File: src/rtl/alu_4bit_pkg.sv
// Shared constants and opcode encoding for the 4-bit ALU.
// Flag outputs (zero, ovf) are built only when ALU_4BIT_FLAGS_EN is defined.
package alu_4bit_pkg;

  localparam int W = 4;

  localparam logic [2:0] OP_ADD = 3'b000;
  localparam logic [2:0] OP_SUB = 3'b001;
  localparam logic [2:0] OP_AND = 3'b010;
  localparam logic [2:0] OP_OR  = 3'b011;
  localparam logic [2:0] OP_XOR = 3'b100;
  localparam logic [2:0] OP_NOT = 3'b101;
  localparam logic [2:0] OP_SHL = 3'b110;
  localparam logic [2:0] OP_SHR = 3'b111;

  typedef enum logic [2:0] {
    ALU_ADD = OP_ADD,
    ALU_SUB = OP_SUB,
    ALU_AND = OP_AND,
    ALU_OR  = OP_OR,
    ALU_XOR = OP_XOR,
    ALU_NOT = OP_NOT,
    ALU_SHL = OP_SHL,
    ALU_SHR = OP_SHR
  } opcode_e;

endpackage

File: src/rtl/alu_4bit_adder.sv
// Ripple-carry adder shared by ADD and SUB (SUB feeds ~b).
// Signed overflow is the carry into the MSB differing from the carry out.
module alu_4bit_adder
  import alu_4bit_pkg::*;
(
  input  logic [W-1:0] a_i,
  input  logic [W-1:0] b_i,
  input  logic         cin_i,
  output logic [W-1:0] sum_o,
  output logic         cout_o,
  output logic         ovf_o
);

  logic [W:0] c;

  assign c[0] = cin_i;

  for (genvar i = 0; i < W; i++) begin : g_bit
    assign sum_o[i] = a_i[i] ^ b_i[i] ^ c[i];
    assign c[i+1]   = (a_i[i] & b_i[i]) | (c[i] & (a_i[i] ^ b_i[i]));
  end

  assign cout_o = c[W];
  assign ovf_o  = c[W] ^ c[W-1];

endmodule

File: src/rtl/alu_4bit.sv
// Registered 4-bit ALU: opcode mux feeding output registers, one-cycle latency.
// Define ALU_4BIT_FLAGS_EN to add the registered zero and ovf outputs.
module alu_4bit
  import alu_4bit_pkg::*;
(
  input  logic         clk,
  input  logic         rst_n,
  input  logic [W-1:0] a,
  input  logic [W-1:0] b,
  output logic [W-1:0] finalout,
  input  logic         cin,
  output logic         cout,
  input  logic [2:0]   ctrl
`ifdef ALU_4BIT_FLAGS_EN
  ,
  output logic         zero,
  output logic         ovf
`endif
);

  opcode_e      op;
  logic [W-1:0] add_b, add_sum;
  logic         add_cout, add_ovf;
  logic [W-1:0] finalout_d, finalout_q;
  logic         cout_d, cout_q;

  assign op    = opcode_e'(ctrl);
  assign add_b = (op == ALU_SUB) ? ~b : b;

  alu_4bit_adder u_adder (
    .a_i    (a),
    .b_i    (add_b),
    .cin_i  (cin),
    .sum_o  (add_sum),
    .cout_o (add_cout),
    .ovf_o  (add_ovf)
  );

  always_comb begin
    finalout_d = '0;
    cout_d     = 1'b0;
    case (op)
      ALU_ADD, ALU_SUB: begin
        finalout_d = add_sum;
        cout_d     = add_cout;
      end
      ALU_AND: finalout_d = a & b;
      ALU_OR:  finalout_d = a | b;
      ALU_XOR: finalout_d = a ^ b;
      ALU_NOT: finalout_d = ~a;
      ALU_SHL: begin
        finalout_d = {a[W-2:0], 1'b0};
        cout_d     = a[W-1];
      end
      ALU_SHR: begin
        finalout_d = {1'b0, a[W-1:1]};
        cout_d     = a[0];
      end
      default: begin
        finalout_d = '0;
        cout_d     = 1'b0;
      end
    endcase
  end

  always_ff @(posedge clk or negedge rst_n) begin
    if (!rst_n) begin
      finalout_q <= '0;
      cout_q     <= 1'b0;
    end else begin
      finalout_q <= finalout_d;
      cout_q     <= cout_d;
    end
  end

  assign finalout = finalout_q;
  assign cout     = cout_q;

`ifdef ALU_4BIT_FLAGS_EN
  logic zero_d, zero_q, ovf_d, ovf_q;

  assign zero_d = (finalout_d == '0);
  // Overflow only has meaning for the adder paths.
  assign ovf_d  = (op == ALU_ADD || op == ALU_SUB) ? add_ovf : 1'b0;

  always_ff @(posedge clk or negedge rst_n) begin
    if (!rst_n) begin
      zero_q <= 1'b0;
      ovf_q  <= 1'b0;
    end else begin
      zero_q <= zero_d;
      ovf_q  <= ovf_d;
    end
  end

  assign zero = zero_q;
  assign ovf  = ovf_q;
`else
  logic unused_ovf;
  assign unused_ovf = add_ovf;
`endif

endmodule

File: config.mk
export PLATFORM = asap7
export DESIGN_NAME = alu_4bit
export DESIGN_NICKNAME = d
export VERILOG_FILES = /design/src/rtl/alu_4bit_pkg.sv /design/src/rtl/alu_4bit_adder.sv /design/src/rtl/alu_4bit.sv
export SDC_FILE = /design/constraint.sdc
export NUM_CORES = 1
export LEC_CHECK = 0
export BUFFER_PORTS_ARGS = -buffer_cell BUFx2_ASAP7_75t_R
export CORE_ASPECT_RATIO = 1.2
export CORE_UTILIZATION = 25
export CORNER = BC
export DETAILED_ROUTE_END_ITERATION = 7
export HOLD_SLACK_MARGIN = 6.0
export PLACE_DENSITY = 0.53
export SLEW_MARGIN = 20
export SYNTH_ARGS = -nofsm -noshare
export SYNTH_HDL_FRONTEND = slang
export SYNTH_SLANG_ARGS = --single-unit
File: constraint.sdc
# times in ps, capacitances in fF
create_clock -name clk -period 520 [get_ports clk]
set_input_delay 26 -clock clk [delete_from_list [all_inputs] [get_ports clk]]
set_output_delay 26 -clock clk [all_outputs]
set_load 10 [all_outputs]
Word level (Yosys, flattened, before mapping)
Cells that the tools add are included.

word-level totals
  flip-flop bits (word level) = 5
  bits of input ports = 14
  output and inout bits = 5
  word-level logic and storage cells = 39

operators by class
  eq/ne operators = 7
  muxes and demuxes = 3
  bitwise gates (word level) = 25
  reduce and logical (&&, ||, !) cells = 2

operators with widths
  operator                                                                number
  4-bit case mux with 7 select lines                                      1
  3-bit equality test (second input constant)                             4
  1-bit AND                                                               8
  4-bit NOT                                                               2
  1-bit bitwise XOR                                                       8
  3-bit by 2-bit equality test with 1-bit output (second input constant)  2
  4-bit AND                                                               1
  4-bit 2-to-1 mux                                                        1
  1-bit OR                                                                4
  4-bit OR                                                                1
  4-bit bitwise XOR                                                       1
  3-bit by 1-bit equality test with 1-bit output (second input constant)  1
  3-bit zero test                                                         1
  1-bit case mux with 3 select lines                                      1
  2-bit OR reduction                                                      1

Depth between registers and ports, before layout
Gate-level depths: netlist (run 1).

  word-level depth = 12
  gate-level depth with buffers = 13
  mapped depth without buffers = 13

By module
Synthesis (run 1) repeated with hierarchy kept, for this count alone.

second synthesis, totals
  cell total of the unflattened synthesis = 81
  area, all modules = 9.506 um2

modules (own cells, without submodules)
  module          instances  cells each  area each (um2)  sequential area each (um2)
  alu_4bit        1          66          7.975            1.895
  alu_4bit_adder  1          15          1.531            0.000

Worst setup path before layout (run 1)
Ideal clock, no wire load.

  path type = input to register
  from = input port ctrl[2]
  to = register finalout_q[3], in the netlist finalout[3]
  library setup time = 14.6 ps
  arrival time = 258.6 ps
  required time = 505.4 ps
  path slack = 246.8 ps
  cell stages on the path = 13
  path buffers = 1
  cells stage by stage = BUFx2 -> OR3x1 -> XNOR2x2 -> FAx1 -> INVx1 -> FAx1 -> INVx1 -> FAx1 -> INVx1 -> FAx1 -> OAI21x1 -> AO21x1 -> OA21x2

between the ends
  longest elaborated chain between the ends = 11
  elaborated cells between the ends (all ways) = 25
  classes of those cells = 7 x eq/ne; 2 x mux; 14 x bitwise; 2 x reduce/logical

ends and longest elaborated chain
  element                                         RTL line                        RTL
  start, declared                                 alu_4bit.sv:13                  input logic [2:0] ctrl
  3-bit by 1-bit equality test with 1-bit output  alu_4bit.sv:28, alu_4bit.sv:42
  4-bit 2-to-1 mux                                alu_4bit.sv:28                  assign add_b = (op == ALU_SUB) ? ~b : b;
  1-bit bitwise XOR                               alu_4bit_adder.sv:20            assign c[i+1] = (a_i[i] & b_i[i]) | (c[i] & (a_i[i] ^ b_i[i]));
  1-bit AND                                       alu_4bit_adder.sv:20
  1-bit OR                                        alu_4bit_adder.sv:20
  1-bit AND                                       alu_4bit_adder.sv:20
  1-bit OR                                        alu_4bit_adder.sv:20
  1-bit AND                                       alu_4bit_adder.sv:20
  1-bit OR                                        alu_4bit_adder.sv:20
  1-bit bitwise XOR                               alu_4bit_adder.sv:19            assign sum_o[i] = a_i[i] ^ b_i[i] ^ c[i];
  4-bit case mux with 7 select lines (*)          alu_4bit.sv:42                  case (op)
  net finalout_d[3]                               alu_4bit.sv:24                  logic [W-1:0] finalout_d, finalout_q;
  end signal, assigned                            alu_4bit.sv:71                  finalout_q <= finalout_d;
  end, declared                                   alu_4bit.sv:24

The timed path passes the listed nets; every way through them passes the cells marked *.

Final worst setup path (run 1)
  from = input port ctrl[0]
  to = register finalout_q[3], in the netlist finalout[3]

Same word-level chain as after synthesis.

==> metrics.yaml, run 1 <==
grt_pass1_wl_um: 280
drt_iter0_drc: 7
post-route-util_pct: 35.7
cap_violations: 0
rows: 23
wirelength_um: 157
clkPwrFrac_pct: 23.8
finalWorstSetupSlack_ps: 231
worst_pin_slew_ps: 45.1
first_global_vias: 702
yosysWarnings: 1
comb_power_share_pct: 53.6
grt_max_degree: 17
ys_seq_area_share_pct: 21.5
dpl.hpwl_um: 138
drtPass1Iterations: 4
yosysMostFrequentCell: "INVx1"
portBuffers: 18
ys.flop_type: "DFFASRHQNx1"
cts_setup_buffers: 0
numCtsBuffers: 3
leakage_nw: 6.25
initial_core_util_pct: 26.6
ctsResizeCount: 0
hold_viol: 0
setup.worst_path.class: "in -> reg"
diodes: 0
p_sw_share_pct: 39.7
synth.distinct_cells: 24
ant_nets: 0
place_ws_ps: 204
max-slew-margin-rel_pct: 85.9
setup_tns_ps: 0
crit_fanout: 15
routedWlPerCell_um: 1.05
period_share_pct: 55.5
cp_slowest_cell: "FAx1"
die_h_um: 8.51
dieArea_sq_um: 63.1
rsz0062_at_grt: "false"
setup_violations: 0
wl_m4_um: 19
core_sq_um: 33.2
end_kind: "flop"
synth_top_area_share_pct: 21.5
cts.reportedPaths.clkPinSlew_ps: 8
crit_path_start_kind: "primary input"
syn_to_final_growth_pct: 34.4
clock-sinks: 5
synthCells: 77
seq_power_share_pct: 22.6
ios: 19
layout-drive-gt1-share_pct: 45.6
outcome: "finished clean"
grt.overflow.total: 0
viasPerCell: 4.68
grtUsageTotal_pct: 3.38
min_period_ps: 289
critPathArrivalTime_ps: 300
wl_m2_um: 54
ys_top_cells_by_count: "INVx1, AO21x1, DFFASRHQNx1"
wl_m3_um: 77
synth_area_sq_um: 8.82
vias: 698
gp_congestion: 0.460
synth.avg_cell_area_sq_um: 0.115
clk_path_buf_depth: 2
cts_tree: "done"
slowest_delay_ps: 36
p_per_area_mw_per_mm2: 5540
netSwitchingPower_mw: 0.0261
cts_root_buf: "BUFx2"
synth_area_leaders: "DFFASRHQNx1, AO21x1, FAx1"
drc: 0
ys_seq_elements: 5
drv_slew: 0
path_cells: "BUFx2, INVx1, OR3x1, XNOR2x2, FAx1, INVx1, FAx1, INVx1, FAx1, INVx1, FAx1, OAI21x1, AO21x1, OA21x2"
cp.required_ps: 532
async_reset_ff_share_pct: 100
p_int_mw: 0.0396
fmax_mhz: 3460
fin_nets: 122
synth_largest_area_cell: "DFFASRHQNx1"
htreeDepth: 1
hp-class: "in -> async"
vdd_ir_drop_max_uv: 1890
die_width_um: 7.42
[final cells by class]
| cell class | instances | area [sq um] |
|---|---|---|
| tie | 5 | 0.219 |
| tap | 46 | 1.34 |
| sequential | 5 | 1.90 |
| fill | 200 | 21.3 |
| multi-input combinational | 51 | 5.83 |
| clock buffer | 4 | 0.292 |
| inverter | 17 | 0.744 |
| timing repair buffer | 21 | 1.53 |
[placed cells by master, fill, tap and decap left out, types with 3 or more instances in the layout]
cell         synthesis  layout
AND2x2               4       4
AND3x1               3       3
AO21x1              10      10
BUFx2                1      25
DFFASRHQNx1          5       5
FAx1                 4       4
INVx1               17      17
NOR2x1               4       4
OA211x2              4       4
OA21x2               3       3
OR3x1                3       3
TIEHIx1              1       5
XNOR2x2              4       4
[worst max-delay path, delay by kind of cell]
family,cells,cell delay [ps]
adders and majority gates,4,86
buffers and inverters,5,86
AOI/OAI and AO/OA,3,41
and+or+nand+nor,1,35
xor gates and xnor gates,1,24
[layer usage]
metal,track usage [%],part of all wire [%],vias to the layer above
M7,0,0,-
M3,6.60,49,33
M2,6.41,34,364
M5,1.57,3.8,0
M4,1.97,12,8
M6,0,0,0
M1,-,-,293
[power by group through the flow]
stage | clock network, mW | logic [mW] | registers [mW]
final | 0.0156 | 0.0352 | 0.0149
after global routing | 0.0166 | 0.0366 | 0.0150
after CTS | 0.0159 | 0.0355 | 0.0149
after detailed placement | 0 | 0.0350 | 0.0151
after global placement | 0 | 0.0348 | 0.0150
after floorplan | 0 | 0.0273 | 0.0150
[repair_timing]
action | 4_1_cts | 5_1_grt
setup endpoints to repair | 0 | 0
hold endpoints to repair | 5 | 0
hold buffers | 3 | 0
[per-stage QoR]
step	area, sq um	power (mW)	instances	hold slack (ps)
floorplan	9.00	0.0424	81	9.10
global placement	11.3	0.0499	142	26.0
detailed placement	11.3	0.0500	142	26.2
CTS	11.9	0.0662	149	14.8
global route	11.9	0.0681	149	14.0
finish	11.9	0.0657	149	15.0
[logic make-up (layout without fill, tap and decap cells)]
kind of cell             Yosys count  after routing  synth area share (%)
XOR/XNOR                           5              5                  9.09
AND/OR/NAND/NOR                   18             18                  18.7
other                              1              5                 0.496
adder cells (fa/ha/maj)            5              5                  10.7
buffers and inverters             20             42                  11.9
AO/OA/AOI/OAI                     23             23                  27.6
flip-flops                         5              5                  21.5
[final timing paths]
kind	start	end	slack (ps)	cells past startpoint
worst max-delay path	ctrl[0]	finalout[3]	231	14
worst min-delay path	rst_n	finalout[0]	15	3
max in group asynchronous	rst_n	finalout[2]	477	4
min in group clk	ctrl[2]	cout	28	2
[sequential cells by signal, summed over array words and instances (netlist names)]
signal,flops
finalout,4
cout,1
Power figures use the tool's default switching activity.
==> inputs of run 2 (changes only) <==
==> constraint.sdc (replaced) <==
# times in ps, capacitances in fF
create_clock -name clk -period 280 [get_ports clk]
set_input_delay 14 -clock clk [delete_from_list [all_inputs] [get_ports clk]]
set_output_delay 14 -clock clk [all_outputs]
set_load 10 [all_outputs]
==> run 2 against run 1 <==
Compared with the run above:
- worst hold slack better by 1.7 ps
- critical path depth unchanged
- critical endpoint unchanged
- critical path type unchanged
- flip-flop and latch count stayed put
==> metrics.yaml, run 2 (synthesized netlist as in run 1, its figures left out) <==
worst_pin_slew_ps: 35.6
routedWlPerCell_um: 1.06
hp-class: "in -> async"
cap_violations: 0
portBuffers: 18
hold_viol: 0
grt_max_degree: 16
grt_pass1_wl_um: 314
crit_path_start_kind: "primary input"
nFillCells: 177
post-route-util_pct: 37.0
crit_fanout: 2
outcome: "finished clean"
seq_area_sq_um: 1.90
final_cell_mix: "BUFx2, INVx1, AO21x1"
fin_area_sq_um: 12.3
period_share_pct: 84.4
wl_m2_um: 56
wirelength_um: 164
ant_nets: 0
ctsResizeCount: 0
rows: 23
viasPerCell: 4.73
multi_input_comb_area_sq_um: 5.83
dieArea_sq_um: 63.1
layout-drive-gt1-share_pct: 48.1
cts_root_buf: "BUFx2"
first_global_vias: 750
rsz0062_at_grt: "false"
grtUsageTotal_pct: 3.76
end_kind: "flop"
drv_slew: 0
wl_m3_um: 82
drtPass1Iterations: 3
vias: 728
dp.cells: 147
fmax_mhz: 4230
finalWorstSetupSlack_ps: 43.8
die_width_um: 7.42
max-slew-margin-rel_pct: 88.9
die_h_um: 8.51
clk_path_buf_depth: 2
min_period_ps: 236
vdd_ir_drop_max_uv: 3670
cp.required_ps: 292
fin_nets: 127
cts_tree: "done"
final_common_cell: "BUFx2"
ios: 19
setup_tns_ps: 0
setup_violations: 0
initial_core_util_pct: 26.6
syn_to_final_growth_pct: 39.3
postPlaceCellArea_sq_um: 11.8
critPathArrivalTime_ps: 248
numCtsBuffers: 3
place_ws_ps: 15.4
dpl.hpwl_um: 142
htreeDepth: 1
layout.cells.non_filler: 154
grt.overflow.total: 0
drc: 0
gp_congestion: 0.458
diodes: 0
p_per_area_mw_per_mm2: 10100
p_total_mw: 0.124
clock-sinks: 5
wl_m4_um: 18
drt_iter0_drc: 11
fin_hold_ws_ps: 16.7
core_sq_um: 33.2
largest_reg_flops: 4
cts.reportedPaths.clkPinSlew_ps: 9
setup.worst_path.class: "in -> reg"
leakage_nw: 6.63
## run 2: worst max-delay path, stage by stage
cell and delay, ps:
BUFx2 11, INVx1 7, OR3x1 24, XNOR2x2 21
FAx1 15, INVx1 12, FAx1 18, INVx1 14
FAx1 20, INVx1 14, FAx1 37, OAI21x1 12
AO21x1 13, OA21x2 15
## run 2: repair_timing
item	in CTS	in global routing
hold endpoints to repair	5	0
hold buffers	3	0
setup endpoints to repair	0	0
setup buffers	0	0
## run 2: where the power goes
group | switching, mW | total (mW) | internal (mW)
clock | 0.0104 | 0.0290 | 0.0187
sequential | 0.000968 | 0.0276 | 0.0266
combinational | 0.0375 | 0.0674 | 0.0299
## run 2: metal layers
layer | up-vias | part of all wire (%) | track usage, %
M1 | 304 | - | -
M4 | 7 | 11 | 2.04
M5 | 0 | 4.3 | 1.37
M7 | - | 0 | 0
M3 | 32 | 50 | 7.01
M6 | 0 | 0 | 0
M2 | 385 | 34 | 8.00
## run 2: worst paths after layout
check | end | slack (ps) | startpoint | depth (start not counted)
max in group asynchronous | finalout[3] | 252 | rst_n | 4
worst min-delay path | finalout[0] | 17 | rst_n | 4
min in group clk | cout | 24 | ctrl[2] | 3
worst max-delay path | finalout[3] | 44 | ctrl[0] | 14
## run 2: final cells by class
cell class / count / share of cell area (%)
repair buffers: 26 / 16.0
inverters: 17 / 6.05
clock buffers: 4 / 2.37
well taps: 46 / 10.9
tie cells: 5 / 1.78
flip-flops and latches: 5 / 15.4
multi-input cells: 51 / 47.4
==> inputs of run 3 (changes only) <==
==> constraint.sdc (replaced) <==
# times in ps, capacitances in fF
create_clock -name clk -period 229 [get_ports clk]
set_input_delay 11.45 -clock clk [delete_from_list [all_inputs] [get_ports clk]]
set_output_delay 11.45 -clock clk [all_outputs]
set_load 10 [all_outputs]
==> run 3 against run 2 <==
Compared with the run above:
- power increased by 24%
- routed wire length shrank 1.8%
- global-route usage fell by 0.31 points
- utilization up 1.0 points
- sequential share of layout area fell by 0.41 points
- worst hold slack worse by 2.8 ps
- combinational power up 25%
==> metrics.yaml, run 3 (synthesized netlist as in run 1, its figures left out) <==
portBuffers: 18
leakage_nw: 7.01
die_h_um: 8.51
p_per_area_mw_per_mm2: 12200
drtPass1Iterations: 1
wirelength_um: 161
period_share_pct: 98.4
netSwitchingPower_mw: 0.0600
crit_fanout: 2
die_width_um: 7.42
core_sq_um: 33.2
drt_iter0_drc: 0
setup_tns_ps: 0
htreeDepth: 1
post-route-util_pct: 38.0
cp.required_ps: 241
layout-drive-gt1-share_pct: 50.5
setup.worst_path.class: "in -> reg"
fin_area_sq_um: 12.6
initial_core_util_pct: 26.6
seq_area_sq_um: 1.90
grt_max_degree: 16
wl_m4_um: 15
grtUsageTotal_pct: 3.46
clock-sinks: 5
syn_to_final_growth_pct: 43.1
cts.reportedPaths.clkPinSlew_ps: 9
cts_root_buf: "BUFx2"
dpl.hpwl_um: 139
largest_reg_flops: 4
numCtsBuffers: 3
viasPerCell: 4.68
ios: 19
drc: 0
nFillCells: 180
drv_slew: 0
fmax_mhz: 4440
crit_path_start_kind: "primary input"
p_sw_share_pct: 39.0
ant_nets: 0
wl_m3_um: 78
critPathArrivalTime_ps: 237
wl_m2_um: 58
rsz0062_at_grt: "true"
rows: 23
dp.cells: 148
outcome: "finished clean"
dieArea_sq_um: 63.1
layout.cells.non_filler: 155
first_global_vias: 724
multi_input_comb_area_sq_um: 5.85
hold_viol: 0
cap_violations: 0
gp_congestion: 0.473
cts_setup_buffers: 0
routedWlPerCell_um: 1.04
comb_power_share_pct: 54.9
grt.overflow.total: 0
hp-class: "in -> async"
end_kind: "flop"
fin_nets: 128
final_cell_mix: "BUFx2, INVx1, AO21x1, BUFx3"
setup_violations: 0
clkPwrFrac_pct: 23.2
diodes: 0
final_common_cell: "BUFx2"
postPlaceCellArea_sq_um: 11.9
p_int_mw: 0.0938
seq_power_share_pct: 21.9
cts_tree: "done"
max-slew-margin-rel_pct: 89.1
vdd_ir_drop_max_uv: 4230
p_total_mw: 0.154
min_period_ps: 225
vias: 726
worst_pin_slew_ps: 34.8
clk_path_buf_depth: 2
grt_pass1_wl_um: 281
## run 3: critical path, stage by stage
cell     delay [ps]
BUFx12f          10
INVx4             4
OR3x2            25
XNOR2x2          20
FAx1             15
INVx1            13
FAx1             19
INVx1            14
FAx1             17
INVx1            12
FAx1             36
OAI21x1          12
AO21x1           13
OA21x2           15
## run 3: final cells by class
class / instances / area share (%)
multi-input combinational: 51 / 46.3
timing repair buffer: 27 / 17.8
sequential: 5 / 15.0
tap: 46 / 10.6
inverter: 17 / 6.24
clock buffer: 4 / 2.31
tie: 5 / 1.73
## run 3: layer usage
layer | vias up | part of all wire, % | track usage, %
M1 | 305 | - | -
M2 | 379 | 36 | 6.29
M3 | 33 | 48 | 6.85
M4 | 9 | 9.3 | 2.04
M5 | 0 | 5.0 | 1.78
M6 | 0 | 0 | 0
M7 | - | 0 | 0
## run 3: timing repair
item / CTS / global route
endpoints found under the hold margin: 5 / 0
setup endpoints to repair: 1 / 1
gates resized for setup: 3 / 4
pin swaps: 1 / 0
hold buffers: 3 / 0
## run 3: power groups by stage
stage               sequential (mW)  combinational (mW)  clock, mW
CTS                          0.0338              0.0837     0.0365
floorplan                    0.0341              0.0624          0
finish                       0.0337              0.0844     0.0357
global placement             0.0341              0.0819          0
global route                 0.0339              0.0876     0.0392
detailed placement           0.0342              0.0822          0
## run 3: how the worst max path moves through the flow
| stage | start | depth (start not counted) | to | slack, ps |
|---|---|---|---|---|
| 2_1_floorplan | ctrl[2] | 13 | finalout[3] | -21 |
| 3_3_place_gp | ctrl[0] | 14 | finalout[3] | -31 |
| 3_5_place_dp | ctrl[0] | 14 | finalout[3] | -32 |
| 4_1_cts | ctrl[0] | 14 | finalout[3] | 0.5 |
| 5_1_grt | ctrl[0] | 14 | finalout[3] | -4 |
| 6_report | ctrl[0] | 14 | finalout[3] | 4 |
## run 3: stage by stage
| stage | hold slack, ps | setup slack, ps |
|---|---|---|
| floorplan | -5.45 | -20.9 |
| global placement | 11.5 | -30.9 |
| detailed placement | 11.6 | -32.5 |
| CTS | 13.7 | 0.542 |
| global route | 12.3 | -4.50 |
| finish | 13.9 | 3.70 |
